$ cat config.mk
export PLATFORM = asap7
export DESIGN_NAME = rng_arbiter
export DESIGN_NICKNAME = d
export VERILOG_FILES = /design/src/rtl/rng_pkg.sv /design/src/rtl/lfsr4.sv /design/src/rtl/rng_arbiter.sv
export SDC_FILE = /design/constraint.sdc
export NUM_CORES = 1
export LEC_CHECK = 0
export ABC_CLOCK_PERIOD_IN_PS = 270
export BUFFER_PORTS_ARGS = -buffer_cell BUFx4_ASAP7_75t_R
export CELL_PAD_IN_SITES_DETAIL_PLACEMENT = 0
export CELL_PAD_IN_SITES_GLOBAL_PLACEMENT = 1
export CORE_MARGIN = 0.5
export CORE_UTILIZATION = 30
export CORNER = TC
export CTS_BUF_LIST = BUFx8_ASAP7_75t_R
export CTS_CLUSTER_SIZE = 24
export DETAILED_ROUTE_END_ITERATION = 7
export MAX_ROUTING_LAYER = M5
export PLACE_DENSITY_LB_ADDON = 0.1
export SETUP_SLACK_MARGIN = 2.0
export SKIP_LAST_GASP = 1
export SLEW_MARGIN = 20
export SYNTH_ARGS = -nofsm -noshare
export SYNTH_HDL_FRONTEND = slang
export SYNTH_HIERARCHICAL = 1
export SYNTH_MINIMUM_KEEP_SIZE = 0
export SYNTH_SLANG_ARGS = --single-unit
$ cat constraint.sdc
# times in ps, capacitances in fF
create_clock -name i_clk -period 270 [get_ports i_clk]
set_clock_uncertainty 5 [all_clocks]
set_input_delay 13.5 -clock i_clk [delete_from_list [all_inputs] [get_ports i_clk]]
set_output_delay 13.5 -clock i_clk [all_outputs]
set_load 2 [all_outputs]
$ cat src/rtl/rng_pkg.sv
// Shared types and LFSR helpers for the random-number arbiter.
// Polynomial x^4+x^3+1; the all-zero state is never allowed.
package rng_pkg;

  typedef enum logic [1:0] {
    IDLE,
    STEP,
    RESP
  } rng_state_e;

  localparam int LFSR_W = 4;
  localparam logic [LFSR_W-1:0] LFSR_NONZERO = 4'b0001;

  function automatic logic [LFSR_W-1:0] lfsr_next(input logic [LFSR_W-1:0] r);
    return {r[2:0], r[3] ^ r[2]};
  endfunction

  // Zero would lock the LFSR, so it is replaced on every load path.
  function automatic logic [LFSR_W-1:0] lfsr_fix(input logic [LFSR_W-1:0] s);
    return (s == '0) ? LFSR_NONZERO : s;
  endfunction

endpackage

$ cat src/rtl/lfsr4.sv
// 4-bit maximal-length LFSR with load and single-step enable; load beats step.
// State updates one cycle after i_load/i_step; no backpressure.
module lfsr4
  import rng_pkg::*;
#(
  parameter logic [LFSR_W-1:0] SEED = LFSR_NONZERO
) (
  input  logic              i_clk,
  input  logic              i_rst,
  input  logic              i_load,
  input  logic [LFSR_W-1:0] i_seed,
  input  logic              i_step,
  output logic [LFSR_W-1:0] o_state
);

  always_ff @(posedge i_clk or posedge i_rst) begin
    if (i_rst) begin
      o_state <= lfsr_fix(SEED);
    end else if (i_load) begin
      o_state <= lfsr_fix(i_seed);
    end else if (i_step) begin
      o_state <= lfsr_next(o_state);
    end
  end

endmodule

$ cat src/rtl/rng_arbiter.sv
// Round-robin arbiter sharing one LFSR; each grant advances it STEPS times.
// o_valid STEPS edges after grant; response held in RESP until i_ready.
module rng_arbiter
  import rng_pkg::*;
#(
  parameter int                NUM_REQ = 4,
  parameter int                STEPS   = 4,
  parameter logic [LFSR_W-1:0] SEED    = 4'b0001
) (
  input  logic                       i_clk,
  input  logic                       i_rst,
  input  logic [NUM_REQ-1:0]         i_req,
  input  logic                       i_ready,
  input  logic                       i_reseed,
  input  logic [LFSR_W-1:0]          i_seed,
  output logic [NUM_REQ-1:0]         o_gnt,
  output logic                       o_valid,
  output logic [LFSR_W-1:0]          o_data,
  output logic [$clog2(NUM_REQ)-1:0] o_id,
  output logic                       o_busy
);

  localparam int ID_W  = $clog2(NUM_REQ);
  localparam int PW    = ID_W + 1;
  localparam int CNT_W = $clog2(STEPS) + 1;

  rng_state_e        state;
  logic [ID_W-1:0]   ptr;
  logic [CNT_W-1:0]  cnt;
  logic [LFSR_W-1:0] lfsr_q;
  logic              lfsr_load;
  logic              lfsr_step;
  logic [ID_W:0]     pick;
  logic              pick_any;
  logic [ID_W-1:0]   pick_id;

  // Rotate so ptr sits at bit 0, take the lowest set bit, then rotate back.
  function automatic logic [ID_W:0] rr_pick(input logic [NUM_REQ-1:0] req,
                                            input logic [ID_W-1:0]    p);
    logic [2*NUM_REQ-1:0] dbl;
    logic [NUM_REQ-1:0]   rot;
    logic [PW-1:0]        sum;
    dbl = {req, req} >> p;
    rot = dbl[NUM_REQ-1:0];
    sum = '0;
    for (int i = NUM_REQ - 1; i >= 0; i--) begin
      if (rot[i]) sum = PW'(i);
    end
    sum = sum + {1'b0, p};
    if (sum >= PW'(NUM_REQ)) sum = sum - PW'(NUM_REQ);
    return {|req, sum[ID_W-1:0]};
  endfunction

  always_comb begin
    pick     = rr_pick(i_req, ptr);
    pick_any = pick[ID_W];
    pick_id  = pick[ID_W-1:0];
  end

  assign lfsr_load = (state == IDLE) && i_reseed;
  assign lfsr_step = (state == STEP);

  lfsr4 #(
    .SEED (SEED)
  ) u_lfsr (
    .i_clk   (i_clk),
    .i_rst   (i_rst),
    .i_load  (lfsr_load),
    .i_seed  (i_seed),
    .i_step  (lfsr_step),
    .o_state (lfsr_q)
  );

  always_ff @(posedge i_clk or posedge i_rst) begin
    if (i_rst) begin
      state   <= IDLE;
      ptr     <= '0;
      cnt     <= '0;
      o_gnt   <= '0;
      o_valid <= 1'b0;
      o_data  <= '0;
      o_id    <= '0;
      o_busy  <= 1'b0;
    end else begin
      case (state)
        IDLE: begin
          if (!i_reseed && pick_any) begin
            o_id   <= pick_id;
            o_gnt  <= NUM_REQ'(1) << pick_id;
            cnt    <= CNT_W'(STEPS - 1);
            o_busy <= 1'b1;
            state  <= STEP;
          end
        end
        STEP: begin
          if (cnt == '0) begin
            // Capture the value the LFSR takes on this same final advance.
            o_data  <= lfsr_next(lfsr_q);
            o_valid <= 1'b1;
            state   <= RESP;
          end else begin
            cnt <= cnt - CNT_W'(1);
          end
        end
        RESP: begin
          if (i_ready) begin
            o_valid <= 1'b0;
            o_gnt   <= '0;
            o_busy  <= 1'b0;
            ptr     <= (o_id == ID_W'(NUM_REQ - 1)) ? '0 : o_id + ID_W'(1);
            state   <= IDLE;
          end
        end
        default: state <= IDLE;
      endcase
    end
  end

endmodule

* Word-level counts from Yosys, hierarchy flattened *
Index checks and enable logic that the tools add are counted.

cells by class
  reductions and logical operators = 18
  muxes and demuxes = 24
  bitwise gates (word level) = 1
  shifts and indexed selects = 2
  order comparisons = 1
  eq/ne operators = 7
  add/subtract/negate cells = 4

operators by type and width
  cell                 number
  $mux 4               5
  $mux 3               5
  $mux 2               6
  $reduce_and 3->1     4
  $pmux 4 s2           1
  $reduce_bool 2->1    4
  $shr 8x2->4          1
  $pmux 2 s3           1
  $pmux 3 s2           1
  $reduce_and 2->1     3
  $eq 2x2->1 const B   2
  $logic_not 4->1      1
  $ne 2x1->1 const B   2
  $ne 2x2->1 const B   2
  $pmux 1 s2           2
  $reduce_or 4->1      1
  $shl 1x2->4 const A  1
  $add 3x2->3          1
  $ge 3x3->1 const B   1
  $logic_not 3->1      1
  $mux 1               3
  $sub 3x1->3 const B  1
  $add 2x1->2 const B  1
  $eq 2x1->1 const B   1
  5 further kinds      6

word-level totals
  register bits = 23

* Logic depth before layout (Yosys ltp) *
Gate-level depths: netlist of run 1.

  depth after elaboration = 11
  gate-level depth with buffers = 6
  depth with buffers taken out = 5

* By module *
The synthesis of run 1 kept the hierarchy.

modules (own cells, without submodules)
  module       sequential area each (um2)  area an instance (um2)  cells each  instances
  rng_arbiter  7.203                       14.857                  105         1
  lfsr4        1.516                       3.630                   27          1

* Worst setup path before layout of run 1 *
No wires, ideal clock.

  kind = register -> register
  from = reg state[1]
  to = reg o_gnt[0]
  path slack = 34.9 ps
  arrival time = 202.2 ps
  buffers on the path = 1
  stages on the path, launching flop included = 7
  clock period less this slack = 235.1 ps
  cells stage by stage = DFFASRHQNx1 > INVx1 > AND3x1 > OR2x2 > BUFx6f > NAND2x1 > OAI22x1

between the ends
  cells in the longest elaborated chain, start to end = 3
  elaborated cells on any way between the ends = 7

ends and longest elaborated chain
  element                                               RTL line            text
  from (decl)                                           rng_arbiter.sv:27   rng_state_e state;
  from (signal assigned)                                rng_arbiter.sv:76   state <= IDLE;
  from (signal assigned)                                rng_arbiter.sv:92   state <= STEP;
  from (signal assigned)                                rng_arbiter.sv:100  state <= RESP;
  $eq 2x2->1 / $logic_not 2->1 (equally long branches)  rng_arbiter.sv:85   case (state)
  $ne 2x2->1 (no line) (tied with other cells)          -
  $reduce_and 3->1 (no line)                            -
  to (signal assigned)                                  rng_arbiter.sv:89   o_gnt <= NUM_REQ'(1) << pick_id;
  to (decl)                                             rng_arbiter.sv:16   output logic [NUM_REQ-1:0] o_gnt,

Several ways; a longest one is shown, not always the timed one.
A chain may end at the register's enable or synchronous reset.

* Worst setup path in the final report of run 1 *
  from = reg state[1]
  to = reg o_data[2]

between the ends
  cells in the longest elaborated chain, start to end = 2

ends and longest elaborated chain
  element                     RTL line           text
  $eq 2x1->1                  -
  named net lfsr_step         rng_arbiter.sv:32  logic lfsr_step;
  $reduce_and 2->1 (no line)  -
  to (signal assigned)        rng_arbiter.sv:98  o_data <= lfsr_next(lfsr_q);
  to (decl)                   rng_arbiter.sv:18  output logic [LFSR_W-1:0] o_data,

The timed path passes the listed nets, and every way through them passes these cells.

==> results of run 1 <==
[per-layer routing]
metal	global-route usage [%]	vias up	share of wire [%]	wire, microns
M3	9.988	52	44	145
M4	1.655	17	6.3	21
M1	-	513	-	-
M7	-	-	0	0
M5	2.284	0	3.9	13
M2	14.24	726	46	152
M6	-	0	0	0
[power groups by stage]
stage,combinational [mW],sequential (mW),clock (mW)
floorplan,0.278,0.202,0
global route,0.344,0.212,0.0751
CTS,0.329,0.210,0.0720
detailed placement,0.326,0.212,0
finish,0.327,0.210,0.0699
global placement,0.327,0.212,0
[per-stage QoR]
| stage | area (sq um) | util (%) | setup slack [ps] | std cells | hold WS, ps |
|---|---|---|---|---|---|
| after global routing | 24.17 | 41.12 | 17.54 | 241 | 8.094 |
| after CTS | 24.17 | 41.12 | 25.84 | 241 | 7.949 |
| final | 24.17 | 41.12 | 26.37 | 241 | 8.774 |
| after detailed placement | 23.09 | 39.29 | 21.48 | 230 | 25.33 |
| after floorplan | 19.41 | - | 34.87 | 153 | -3.429 |
| after global placement | 23.09 | 39.29 | 26.02 | 230 | 24.86 |
[layout make-up]
class / instances / area share (%)
multi-input combinational: 74 / 32.87
tap: 56 / 6.755
timing repair buffer: 31 / 12.18
inverter: 30 / 5.609
clock inverter: 1 / 0.1809
tie: 23 / 4.162
sequential: 23 / 36.07
clock buffer: 3 / 2.171
[state kept, by name, indices dropped and copies added, names as in the netlist]
register        flops
u_lfsr/o_state      4
state               2
o_valid             1
cnt                 3
o_data              4
o_busy              1
ptr                 2
o_gnt               4
o_id                2
[worst max-delay path: stages, from the launching register on]
cell         delay (ps)
DFFASRHQNx1          67
INVx1                37
NOR2x2               45
NAND2x1              41
OA21x2               30
[synthesized netlist by cell type (all sizes together)]
library cell / number / area [sq um]
OAI21: 2 / 0.2333
TIEHI: 2 / 0.08748
OR4: 1 / 0.1166
OR3: 7 / 0.6124
AO31: 1 / 0.2333
AO32: 1 / 0.1166
INV: 30 / 1.356
AND4: 1 / 0.1166
AND2: 2 / 0.1750
BUF: 3 / 0.3791
NAND2: 10 / 0.8748
AO22: 3 / 0.3937
XOR2: 4 / 0.6415
AO21: 12 / 1.094
NOR3: 1 / 0.1604
OA211: 4 / 0.4666
DFFASRHQN: 23 / 8.719
AND3: 4 / 0.3499
OAI22: 4 / 0.5832
NOR2: 2 / 0.2333
OA21: 8 / 0.8165
AO222: 1 / 0.1750
OR2: 5 / 0.4374
AOI21: 1 / 0.1166
[logic make-up (layout without fill, tap and decap cells)]
group,count (synthesis),in the layout
buffers and inverters,33,65
and+or+nand+nor,33,33
AOI/OAI and AO/OA,37,37
other,2,23
xor gates and xnor gates,4,4
DFF,23,23
[path summary, 6_finish.rpt]
check	from	endpoint	cells past startpoint
min reg2reg	o_gnt[2]	o_gnt[2]	1
max	state[1]	o_data[2]	4
max in group asynchronous	i_rst	o_data[2]	3
min in group i_clk	i_seed[3]	u_lfsr/o_state[3]	3
min	i_rst	u_lfsr/o_state[2]	4
max reg2reg	state[1]	o_data[2]	4
==> reports/results.ini, run 1 <==
[logic_synthesis]
synth_cells=132
synth_warnings=33
synth-adder-area-share_pct=0
synth_comb_area_leader=compound AO/OA/AOI/OAI gates
ys_seq_elements=23
synthSimpleGateAreaFrac_pct=16.64
ys_seq_area_share_pct=47.16
syn_area_per_cell_sq_um=0.1401
netlist_area_sq_um=18.49
synthXorXnorAreaFrac_pct=3.470
synth_compound_area_share_pct=22.87
yosysUniqueCellTypes=28

[cells_and_area]
multi_input_area_sq_um=7.946
syn2layout_area_growth_pct=30.76
n_antenna_cell=0
drive_above_1_share_pct=36.76
finish.net_count=198
mostFrequentLayoutCells=INVx1 (28), DFFASRHQNx1 (23), TIEHIx1 (23), BUFx4 (23), NAND2x1 (10)
ff_latch_area_sq_um=8.719
final_common_cell=INVx1
fillers=323

[clock_tree]
clk_latency_ps=45
ctsResizeCount=0
ctsHoldBuffers=7
clock_sinks=23
root_buffer=BUFx8
cts_made_buffers=3
htree_levels=1
clkTransAtPathRegs_ps=16
tritoncts=done
ctsLongestPathBuffers=2
cts_setup_buffers=0

[worst_setup_path]
cp.required_ps=293
arrival_ps=267
crit_fanout=16
worstSetupPathType=reg2reg
cp-end-kind=flip-flop
worst_setup_path_start_kind=flip-flop
reg2reg_slack_ps=26

[power]
max-vdd-ir-drop_v=0.003710
combPwrFrac_pct=53.9
power.total_mw=0.6060
p_per_area_mw_per_mm2=25070
switching_share_pct=36.51
leakagePower_nw=15.78
p_switching_mw=0.2212
p_int_mw=0.3848
seq_power_share_pct=34.6
p_clk_share_pct=11.5

[hold_path]
min_path_type=in2async

[sta]
tightest_slew_ps=166.0
setup_tns_ps=0
finalSetupViolCount=0
fmax_ghz=4.105
period_needed_ps=243.6
slew_headroom_pct=48.14
fin_crit_sh_pct=90.23
drv_slew=0
rsz0062_at_grt=false
finalHoldViolCount=0

[drt]
drc=0
wire_per_inst_microns=1.378
antenna_left=0
viasPerCell=5.427
firstDrtPassIters=2
totalWireLength_microns=332
vias=1308
drt-initial-drc-count=22

[global_route]
grt_max_degree=20
overflow=0
grt_usage_pct=7.411
grt_pass1_vias=1230
grt_first_pass_wirelength_microns=554

[status]
run_status=completed

[floorplan]
core_sq_um=58.79
die_area_sq_um=78.32
start_util_pct=31.45
die_h_microns=8.850
ioPinCount=24
die_w_microns=8.850
num_rows=28

[place]
hpwl_microns=255.3
globalplace.congestion=0.5342
portBuffers=23

[run]
maxCapViolCount=0

No activity file was read; power rests on OpenSTA's default activity.
==> run 2, diff against run 1 <==
--- a/config.mk
+++ b/config.mk
@@ -10,7 +10,7 @@
 export CELL_PAD_IN_SITES_DETAIL_PLACEMENT = 0
 export CELL_PAD_IN_SITES_GLOBAL_PLACEMENT = 1
 export CORE_MARGIN = 0.5
-export CORE_UTILIZATION = 30
+export CORE_UTILIZATION = 46
 export CORNER = TC
 export CTS_BUF_LIST = BUFx8_ASAP7_75t_R
 export CTS_CLUSTER_SIZE = 24
==> run 2 against run 1 <==
Net effect: core utilization increased by 20 points; first-iteration DRC count increased by 73%; final area decreased by 0.84%; setup slack got worse by 2.2 ps; global-route usage increased by 3.1 points; power increased by 0.52%; clock power decreased by 0.9%; register-to-register slack got worse by 2 ps.
==> reports/results.ini, run 2 (synthesized netlist as in run 1, its figures left out) <==
[sta]
setup_tns_ps=0
holdWs_ps=6.887
fin_crit_sh_pct=91.05
drv_slew=0
period_needed_ps=245.8
finalSetupViolCount=0
tightest_slew_ps=166.1
finalHoldViolCount=0
fmax_ghz=4.068
rsz0062_at_grt=false
slew_headroom_pct=48.08

[global_route]
overflow=0
grt_usage_pct=10.55
grt_first_pass_wirelength_microns=523
grt_max_degree=20
grt_pass1_vias=1266

[power]
leakagePower_nw=15.90
max-vdd-ir-drop_v=0.007021
p_per_area_mw_per_mm2=25410
power.total_mw=0.6091

[place]
hpwl_microns=238.7
portBuffers=23
post_dp_cell_area_sq_um=22.89
globalplace.congestion=0.5210

[status]
run_status=completed

[cells_and_area]
final_common_cell=INVx1
mostFrequentLayoutCells=INVx1 (28), DFFASRHQNx1 (23), TIEHIx1 (23), BUFx4 (23), NAND2x1 (10)
final_area_sq_um=23.97
ff_latch_area_sq_um=8.719
finish.net_count=199
n_antenna_cell=0
drive_above_1_share_pct=37.10
syn2layout_area_growth_pct=29.66
multi_input_area_sq_um=7.946
fillers=204
top_regs=o_data: 4 flops, o_gnt: 4 flops, u_lfsr/o_state: 4 flops
utilization_pct=61.62

[worst_setup_path]
cp-end-kind=flip-flop
cp.required_ps=291
path_cells=AND4x2 -> INVx1 -> AO21x1 -> OAI22x1
worst_path_largest_cell_delay_ps=88
worstSetupPathType=reg2reg
crit_fanout=8
arrival_ps=267
reg2reg_slack_ps=24
critPathSlowestCell=DFFASRHQNx1
worst_setup_path_start_kind=flip-flop

[floorplan]
start_util_pct=47.53
die_w_microns=7.339
ioPinCount=24
die_h_microns=7.339
core_sq_um=38.90
num_rows=23
die_area_sq_um=53.86

[drt]
totalWireLength_microns=307
wl_m4_microns=15
drt-initial-drc-count=38
wl_m3_microns=152
vias=1292
antenna_left=0
firstDrtPassIters=3
drt-m2-wl_microns=128
viasPerCell=5.569
drc=0
wire_per_inst_microns=1.323

[clock_tree]
clock_sinks=23
cts_made_buffers=3
clk_latency_ps=45
clkTransAtPathRegs_ps=16
ctsLongestPathBuffers=2
root_buffer=BUFx8
tritoncts=done
htree_levels=1

[run]
maxCapViolCount=0

[hold_path]
min_path_type=in2async

[run 2: changes by cell type in the layout (fill, tap and decap cells not counted), sizes merged]
| cell | previous run | this run |
|---|---|---|
| BUF | 34 | 35 |
[run 2: cell type report]
cell class	instances	share of cell area [%]
flip-flops and latches	23	36.37
clock buffers	3	2.190
clock inverters	1	0.1825
multi-input cells	74	33.15
repair buffers	32	12.65
well taps	46	5.596
inverters	30	5.657
tie cells	23	4.197
[run 2: report_power, final]
group | internal (mW) | switching, mW
combinational | 0.179 | 0.153
sequential | 0.169 | 0.0384
clock | 0.0386 | 0.0306
total | 0.387 | 0.222
[run 2: through the flow]
stage | instances | setup slack (ps)
global route | 232 | 16.68
floorplan | 153 | 34.87
CTS | 232 | 26.20
global placement | 221 | 27.55
detailed placement | 221 | 22.53
finish | 232 | 24.16
[run 2: path summary, 6_finish.rpt]
check / from / to / cells after the start
worst max-delay path: state[0] / o_gnt[3] / 4
worst min-delay path: i_rst / u_lfsr/o_state[3] / 4
worst max register to register: state[0] / o_gnt[3] / 4
worst min register to register: o_valid / o_valid / 1
max in group asynchronous: i_rst / cnt[1] / 3
min in group i_clk: i_seed[1] / u_lfsr/o_state[1] / 3
[run 2: worst max-delay path, delay by kind of cell (launching register included)]
family,cells,cell delay (ps)
DFF,1,88
and+or+nand+nor,1,58
AOI/OAI and AO/OA,2,50
buffers and inverters,1,26
[run 2: metal layers]
metal	vias up	track usage, %	share of wire [%]
M3	57	15.89	50
M2	702	19.15	42
M4	18	1.710	4.9
M6	0	-	0
M1	515	-	-
M7	-	-	0
M5	0	3.022	3.3
[run 2: timing repair]
action	CTS	global route
hold endpoints to repair	8	0
gates resized for setup	0	0
hold buffers	7	0
setup buffers	0	0
==> run 3, diff against run 2 <==
--- a/config.mk
+++ b/config.mk
@@ -7,10 +7,10 @@
 export LEC_CHECK = 0
 export ABC_CLOCK_PERIOD_IN_PS = 270
 export BUFFER_PORTS_ARGS = -buffer_cell BUFx4_ASAP7_75t_R
-export CELL_PAD_IN_SITES_DETAIL_PLACEMENT = 0
-export CELL_PAD_IN_SITES_GLOBAL_PLACEMENT = 1
+export CELL_PAD_IN_SITES_DETAIL_PLACEMENT = 1
+export CELL_PAD_IN_SITES_GLOBAL_PLACEMENT = 2
 export CORE_MARGIN = 0.5
-export CORE_UTILIZATION = 46
+export CORE_UTILIZATION = 38
 export CORNER = TC
 export CTS_BUF_LIST = BUFx8_ASAP7_75t_R
 export CTS_CLUSTER_SIZE = 24
==> run 3 against run 2 <==
Net effect: power increased by 0.29%; wire length increased by 7.8%; hold slack improved by 1.2 ps; highest routed layer unchanged; die area increased by 18%.
==> reports/results.ini, run 3 (synthesized netlist as in run 1, its figures left out) <==
[worst_setup_path]
reg2reg_from=state[0]
reg2reg_slack_ps=28
rr_worst_depth=4
cp-end-kind=flip-flop
rr_endpoint=o_gnt[0]
worst_setup_path_start_kind=flip-flop
cp.required_ps=292
arrival_ps=264
worstSetupPathType=reg2reg
crit_fanout=8

[clock_tree]
clk_latency_ps=45
clkTransAtPathRegs_ps=16
clock_sinks=23
tritoncts=done
cts_made_buffers=3
root_buffer=BUFx8
cts_setup_buffers=0
htree_levels=1
ctsLongestPathBuffers=2

[global_route]
grt_pass1_vias=1280
grt_max_degree=20
overflow=0
grt_usage_pct=9.591
grt_first_pass_wirelength_microns=564

[place]
pre_cts_slack_ps=23.13
place_inst=225
portBuffers=23
post_dp_cell_area_sq_um=23.01
globalplace.congestion=0.5067
hpwl_microns=269.3

[floorplan]
die_h_microns=7.975
ioPinCount=24
start_util_pct=39.62
core_sq_um=46.66
die_area_sq_um=63.60
num_rows=25
die_w_microns=7.975

[status]
run_status=completed

[sta]
drv_slew=0
finalSetupViolCount=0
slew_headroom_pct=49.25
fin_crit_sh_pct=89.71
period_needed_ps=242.2
setup_tns_ps=0
tightest_slew_ps=162.4
rsz0062_at_grt=false
finalHoldViolCount=0
fmax_ghz=4.129
layout_setup_ws_ps=27.79

[cells_and_area]
mostFrequentLayoutCells=INVx1 (27), DFFASRHQNx1 (23), TIEHIx1 (23), BUFx4 (23), NAND2x1 (10)
syn2layout_area_growth_pct=30.37
n_antenna_cell=0
top_regs=o_data: 4 flops, o_gnt: 4 flops, u_lfsr/o_state: 4 flops
finish.net_count=199
fillers=329
drive_above_1_share_pct=37.63
final_area_sq_um=24.10
utilization_pct=51.66
final_cells=236
final_common_cell=INVx1

[drt]
wl_m4_microns=17
drt-initial-drc-count=15
firstDrtPassIters=2
totalWireLength_microns=331
wire_per_inst_microns=1.403
antenna_left=0
vias=1324
wl_m3_microns=162
drc=0
drt-m2-wl_microns=140
viasPerCell=5.610

[power]
max-vdd-ir-drop_v=0.003807
leakagePower_nw=15.93
p_per_area_mw_per_mm2=25350

[hold_path]
min_path_type=in2async

[run]
maxCapViolCount=0

run 3: repair_timing:
item                                   in CTS  in global routing
gates resized for setup                     0                  0
hold buffers                                7                  0
endpoints found under the hold margin       8                  0
run 3: where the power goes:
part | leakage [nW] | internal (mW) | switching (mW)
logic | 11.1 | 0.179 | 0.153
registers | 4.09 | 0.169 | 0.0387
clock network | 0.767 | 0.0389 | 0.0317
total | 15.9 | 0.387 | 0.223
run 3: worst max-delay path by stage:
stage | start | endpoint | slack (ps) | cells after the start
final | state[0] | o_gnt[0] | 28 | 4
after global routing | state[1] | o_data[0] | 15 | 4
after CTS | state[0] | o_gnt[0] | 27 | 4
after detailed placement | state[0] | o_gnt[0] | 23 | 4
after global placement | state[0] | o_gnt[0] | 27 | 4
after floorplan | state[1] | o_gnt[0] | 35 | 6
run 3: final cells by class:
type | instances | area [sq um] | share of cell area (%)
timing repair buffer | 32 | 3.033 | 12.58
tie | 23 | 1.006 | 4.174
sequential | 23 | 8.719 | 36.18
inverter | 30 | 1.356 | 5.626
clock buffer | 3 | 0.5249 | 2.178
clock inverter | 1 | 0.05832 | 0.2420
multi-input combinational | 74 | 7.946 | 32.97
tap | 50 | 1.458 | 6.050
run 3: critical path, cell delays in order (launching register included):
cell and delay (ps):
DFFASRHQNx1 87, AND4x2 57, OR2x2 38, NAND2x1 19, OAI22x1 18
run 3: metal layers:
| metal | vias to the layer above | part of all wire, % | track usage [%] |
|---|---|---|---|
| M1 | 515 | - | - |
| M2 | 735 | 42 | 17.31 |
| M3 | 60 | 49 | 14.63 |
| M4 | 14 | 5.1 | 1.243 |
| M5 | 0 | 3.3 | 2.820 |
| M6 | 0 | 0 | - |
| M7 | - | 0 | - |
run 3: per-stage QoR:
| stage | power [mW] | hold slack, ps |
|---|---|---|
| 2_1_floorplan | 0.4801 | -3.429 |
| 6_report | 0.6109 | 8.040 |
| 3_5_place_dp | 0.5429 | 25.07 |
| 4_1_cts | 0.6154 | 8.048 |
| 3_3_place_gp | 0.5395 | 24.30 |
| 5_1_grt | 0.6373 | 9.410 |
